**src/rtl/click_fork_n.sv**
```systemverilog
// click_fork_n: 2-phase click-style fork that copies one input token to a selected subset of N_OUT branches
//   Parameters: WIDTH (payload bits), N_OUT (branches, 2..8), PHASE_INIT (reset phase of all handshakes)
//   clk, rst_n      : clock and synchronous active-low reset
//   in_req/in_ack   : input 2-phase handshake; a token is pending while they differ
//   in_data/in_sel  : token payload and branch select mask, sampled on acceptance
//   out_req/out_ack : per-branch 2-phase handshakes; out_req toggles only on selected branches
//   out_data        : payload of the last accepted token, shared by all branches
//   busy            : high while waiting for the selected branches to acknowledge
//   tok_cnt         : free-running count of completed tokens, wraps at 16 bits
//   Build option CLICK_FORK_SYNC_EN: 2-flop synchronizers on in_req and out_ack
module click_fork_n #(
   parameter int WIDTH = 8,
   parameter int N_OUT = 2,
   parameter bit PHASE_INIT = 1'b0
) (
   input  logic             clk,
   input  logic             rst_n,
   input  logic             in_req,
   output logic             in_ack,
   input  logic [WIDTH-1:0] in_data,
   input  logic [N_OUT-1:0] in_sel,
   output logic [N_OUT-1:0] out_req,
   input  logic [N_OUT-1:0] out_ack,
   output logic [WIDTH-1:0] out_data,
   output logic             busy,
   output logic [15:0]      tok_cnt
);
   typedef enum logic {IDLE, WAIT} state_t;
   state_t           state;
   logic [N_OUT-1:0] sel_q;
   logic             req_s;
   logic [N_OUT-1:0] ack_s;
`ifdef CLICK_FORK_SYNC_EN
   logic [1:0]       req_ff;
   logic [N_OUT-1:0] ack_ff0, ack_ff1;
   always_ff @(posedge clk) begin
      if (!rst_n) begin
         req_ff  <= {2{PHASE_INIT}};
         ack_ff0 <= {N_OUT{PHASE_INIT}};
         ack_ff1 <= {N_OUT{PHASE_INIT}};
      end else begin
         req_ff  <= {req_ff[0], in_req};
         ack_ff0 <= out_ack;
         ack_ff1 <= ack_ff0;
      end
   end
   assign req_s = req_ff[1];
   assign ack_s = ack_ff1;
`else
   assign req_s = in_req;
   assign ack_s = out_ack;
`endif
   assign busy = (state == WAIT);
   // Completion is checked only from the second WAIT edge on, so an empty or pre-matched
   // selection still spends exactly one cycle in WAIT.
   always_ff @(posedge clk) begin
      if (!rst_n) begin
         state    <= IDLE;
         in_ack   <= PHASE_INIT;
         out_req  <= {N_OUT{PHASE_INIT}};
         out_data <= '0;
         sel_q    <= '0;
         tok_cnt  <= '0;
      end else if (state == IDLE) begin
         if (req_s != in_ack) begin
            out_data <= in_data;
            sel_q    <= in_sel;
            out_req  <= out_req ^ in_sel;
            state    <= WAIT;
         end
      end else if (((ack_s ^ out_req) & sel_q) == '0) begin
         in_ack  <= ~in_ack;
         tok_cnt <= tok_cnt + 16'd1;
         state   <= IDLE;
      end
   end
endmodule

```
**config.mk**
```make
export PLATFORM = ihp-sg13g2
export DESIGN_NAME = click_fork_n
export DESIGN_NICKNAME = d
export VERILOG_FILES = /design/src/rtl/click_fork_n.sv
export SDC_FILE = /design/constraint.sdc
export NUM_CORES = 1
export LEC_CHECK = 0
export BUFFER_PORTS_ARGS = -buffer_cell sg13g2_buf_2
export CORE_ASPECT_RATIO = 1.1
export CORE_MARGIN = 22
export CORE_UTILIZATION = 45
export DETAILED_ROUTE_END_ITERATION = 7
export GPL_TIMING_DRIVEN = 0
export PLACE_DENSITY = 0.73
export SLEW_MARGIN = 15
export SYNTH_ARGS = -nofsm -noshare
export SYNTH_HDL_FRONTEND = slang
export SYNTH_SLANG_ARGS = --single-unit
```
**constraint.sdc**
```tcl
create_clock -name clk -period 1.01 [get_ports clk]
set_clock_uncertainty 0.15 [all_clocks]
set_input_delay 0.1515 -clock clk [delete_from_list [all_inputs] [get_ports clk]]
set_output_delay 0.1515 -clock clk [all_outputs]
set_load 0.005 [all_outputs]
```
Word level (Yosys, flattened, before mapping)
Cells that the tools add are included.
{"block": "word_totals", "ff_bits": 30, "out_inout_bits": 28, "wordCells": 19, "inputBits": 15}
{"block": "op_classes", "addsub": 1, "n_bitwise": 5, "n_reduce_logical": 3, "mux": 3, "n_eq_ne": 1}
{"op": "$add A16 B1 Y16 const B", "n": 1}
{"op": "$reduce_and A2 Y1", "n": 2}
{"op": "$xor A2 B2 Y2", "n": 2}
{"op": "$mux W1", "n": 3}
{"op": "$and A2 B2 Y2", "n": 1}
{"op": "$logic_not A2 Y1", "n": 1}
{"op": "$not A1 Y1", "n": 2}
{"op": "$ne A1 B1 Y1", "n": 1}

Logic depth before layout (Yosys ltp)
{"block": "logic_depth", "ltp_word": 5, "mapped_depth": 6, "depth_no_buf": 4}

Least setup slack after synthesis
No wires, ideal clock.
{"block": "synth_timing", "path_kind": "reg2reg", "startpoint": "reg out_req[1]", "endpoint": "reg tok_cnt[5]", "period_less_slack_ns": 1.131, "arrival_time_ns": 0.863, "stages_incl_launch_ff": 7, "path_slack_ns": -0.121, "required_time_ns": 0.742, "setup_ns": 0.118, "path_buffers": 2, "cell_sequence": "dfrbpq_1 xor2_1 a221oi_1 buf_2 buf_8 nand3_1 mux2_1"}
{"block": "synth_between", "elab_chain_len": 4}
{"element": "start: declaration", "line": "22", "source": "output logic [N_OUT-1:0] out_req,"}
{"element": "start signal: assignment", "line": "60", "source": "out_req <= {N_OUT{PHASE_INIT}};"}
{"element": "start signal: assignment", "line": "68", "source": "out_req <= out_req ^ in_sel;"}
{"element": "$xor A2 B2 Y2", "line": "71", "source": "end else if (((ack_s ^ out_req) & sel_q) == '0) begin"}
{"element": "$and A2 B2 Y2", "line": "71"}
{"element": "$logic_not A2 Y1", "line": "71"}
{"element": "$reduce_and A2 Y1 (no line)"}
{"element": "end signal: assignment", "line": "73", "source": "tok_cnt <= tok_cnt + 16'd1;"}
{"element": "end: declaration", "line": "26", "source": "output logic [15:0] tok_cnt"}
Every way passes these cells.
A chain may end at the register's enable or synchronous reset.

Worst setup path in the final report
{"block": "layout_timing", "startpoint": "reg out_req[0]", "endpoint": "reg tok_cnt[5]"}
The elaborated chain is that of the path after synthesis.

==> results.json <==
{
  "grt_busiest_layer": "Metal2",
  "fillerInstances": 285,
  "critPathTopFamily": "buffers and inverters",
  "p_int_mw": 2.77,
  "combPwrFrac_pct": 28.4,
  "clk_latency_ns": 0.22,
  "drv_fanout": 0,
  "coreArea_um2": 5940,
  "finalCritPeriodShare_pct": 123,
  "cts_buffers": 9,
  "failed_checks": "setup timing",
  "initial_utilization_pct": 47.0,
  "seq_area_um2": 1480,
  "tns_ns": -2.97,
  "crit_chain": "xor2_1, a221oi_1, buf_2, buf_8, buf_16, nand3_1, mux2_1",
  "area_growth_pct": 51.6,
  "fin_util_pct": 71.3,
  "dr_total_vias": 1529,
  "synth_top_area_share_pct": 52.6,
  "die_x_um": 119,
  "grt_pass1_wl_mm": 9.92,
  "startpoint_type": "flop",
  "maxCapViolCount": 0,
  "p_sw_mw": 0.858,
  "timing.hold.ws_ns": 0.0517,
  "clockPowerShare_pct": 19.2,
  "grt_usage_pct": 6.14,
  "die_h_um": 127,
  "ir_drop_v": 0.00844,
  "metal4_usage_pct": 0,
  "use_metal2_pct": 17.1,
  "syn-cell-area_um2": 2790,
  "tightest_slew_ns": 0.187,
  "cts.sinks": 30,
  "ant_nets": 0,
  "first_pass_iters": 4,
  "dp_cells": 254,
  "path_clk_slew_ns": 0.04,
  "nets": 301,
  "grt_antenna_before_repair": 0,
  "finalSetupViolations": 27,
  "critPathArrivalTime_ns": 1.19,
  "cp_slowest_stage_delay_ns": 0.19,
  "diodes": 0,
  "wl_mm": 6.70,
  "syn_inst": 173,
  "switching_share_pct": 23.6,
  "gp_congestion": 0.506,
  "gr-total-overflow": 0,
  "outcome": "finished, violations left",
  "final_common_cell": "buf_2",
  "ys_warn_count": 1,
  "drt_iter0_drc": 120,
  "rows": 21,
  "vias_per_cell": 5.25,
  "grt_max_degree": 9,
  "layout_common_cells": "buf_2 (51), tiehi (30), dfrbpq_1 (23)",
  "clock_path_buffers": 2,
  "cp_max_fo": 8,
  "port_buffers": 42,
  "path_class": "reg2reg",
  "end_kind": "flop",
  "synth_cell_types": 21,
  "rsz0062_at_grt": "yes",
  "root_buffer": "buf_4",
  "cts-htree-levels": 3,
  "synth.area.top_cells": "dfrbpq_1 (53%), a21oi_1 (7.8%), a21o_1 (5.9%)",
  "fin_crit_ns": 1.24,
  "nWellTaps": 0,
  "drive_gt1_share_pct": 36.8,
  "max_freq_ghz": 0.808,
  "cp_slowest_cell": "dfrbpq_2",
  "final_cell_count_no_fill": 291,
  "yosysSeqAreaShare_pct": 52.6,
  "ys_ff_latch": 30,
  "synth_top_cell_by_area": "dfrbpq_1",
  "die-area_um2": 15100,
  "cp_num_buf_inv": 3,
  "ios": 43,
  "hpwlAfterDp_mm": 4.43,
  "grtUsagemetal3_pct": 8.57,
  "drv_slew": 0,
  "crit_required_ns": 0.96,
  "drc": 0,
  "multi_input_area_um2": 1290,
  "setup_ws_ns": -0.228,
  "grt_pass1_vias": 1536,
  "hold_viol": 0,
  "cellPowerDensity_nw_per_um2": 857,
  "relSlewSlack_pct": 92.5,
  "routedWlPerCell_um": 23.0,
  "p_leak_nw": 135,
  "power_frac_seq_pct": 52.4,
  "syn_area_per_cell_um2": 16.2,
  "hold_class": "in2reg",
  "cts_tree": "done"
}
-- power groups by stage --
stage          combinational, mW  clock (mW)  sequential (mW)
2_1_floorplan              0.342           0             1.90
4_1_cts                    0.844       0.717             1.89
3_3_place_gp               0.552           0             1.91
6_report                    1.03       0.695             1.90
3_5_place_dp               0.601           0             1.92
5_1_grt                     1.12       0.765             1.91
-- final cells by class --
type / count / share of cell area, %
Buffer: 10 / 2.44
Clock buffer: 14 / 3.94
Clock inverter: 2 / 0.257
Inverter: 17 / 2.18
Multi-Input combinational cell: 114 / 30.4
Sequential cell: 30 / 35.0
Tie cell: 30 / 5.14
Timing Repair Buffer: 74 / 20.6
-- tightest hold or removal path: stages --
cell	delay [ns]
buf_2	0.06
and2_1	0.07
mux2_1	0.10
-- per-layer routing --
metal   wire (µm)  share of wire [%]  up-vias
Metal3       2590                 39       26
Metal2       3980                 59      680
Metal5          0                  0        -
Metal4        134                2.0        0
Metal1          -                  -      823
-- worst paths after layout --
check / slack, ns / start / depth (start not counted) / endpoint
max reg2reg: -0.23 / out_req[0] / 7 / tok_cnt[5]
min reg2reg: 0.17 / out_data[2] / 2 / out_data[2]
max: -0.23 / out_req[0] / 7 / tok_cnt[5]
min: 0.05 / rst_n / 3 / tok_cnt[6]
-- kinds of logic (layout without fill, tap and decap cells) --
kind of cell    Yosys count  in the layout  synth area share [%]
buf+inv                  28            117                  6.95
mux                       2              2                  1.30
xor+xnor                  7              7                  3.64
flops                    30             30                  52.6
compound gates           48             48                  17.5
simple gates             57             57                  17.8
other cells               1             30                 0.260
-- what timing repair did --
| item | CTS | global route |
|---|---|---|
| pin swaps | 7 | 21 |
| endpoints found under the hold margin | 10 | 0 |
| setup endpoints to repair | 27 | 30 |
| setup buffers | 9 | 3 |
| gates resized for setup | 24 | 36 |
| hold buffers | 10 | 0 |
-- metrics by stage --
step           worst slack, ns  total power [mW]  area [µm²]
3_3_place_gp            -0.215              2.46        3440
2_1_floorplan          -0.0889              2.24        3060
6_report                -0.228              3.63        4240
5_1_grt                 -0.293              3.80        4240
4_1_cts                 -0.203              3.45        4050
3_5_place_dp            -0.364              2.52        3510
-- cell usage after synthesis --
cell and n:
a21o_1 13, a21oi_1 24, a221oi_1 1, and2_1 4, buf_1 7, buf_2 3, buf_8 1, dfrbpq_1 30
inv_1 17, mux2_1 2, nand2_1 11, nand3_1 16, nand4_1 6, nor2_1 10, nor2b_1 1, nor3_1 5
nor4_1 4, o21ai_1 10, tiehi 1, xnor2_1 5, xor2_1 2
-- registers in the layout (all words and copies together) (netlist names) --
signal and count:
out_req 2, in_ack 1, busy 1, sel_q 2, out_data 8, tok_cnt 16
Note: power is estimated with default switching activity, not from simulation.
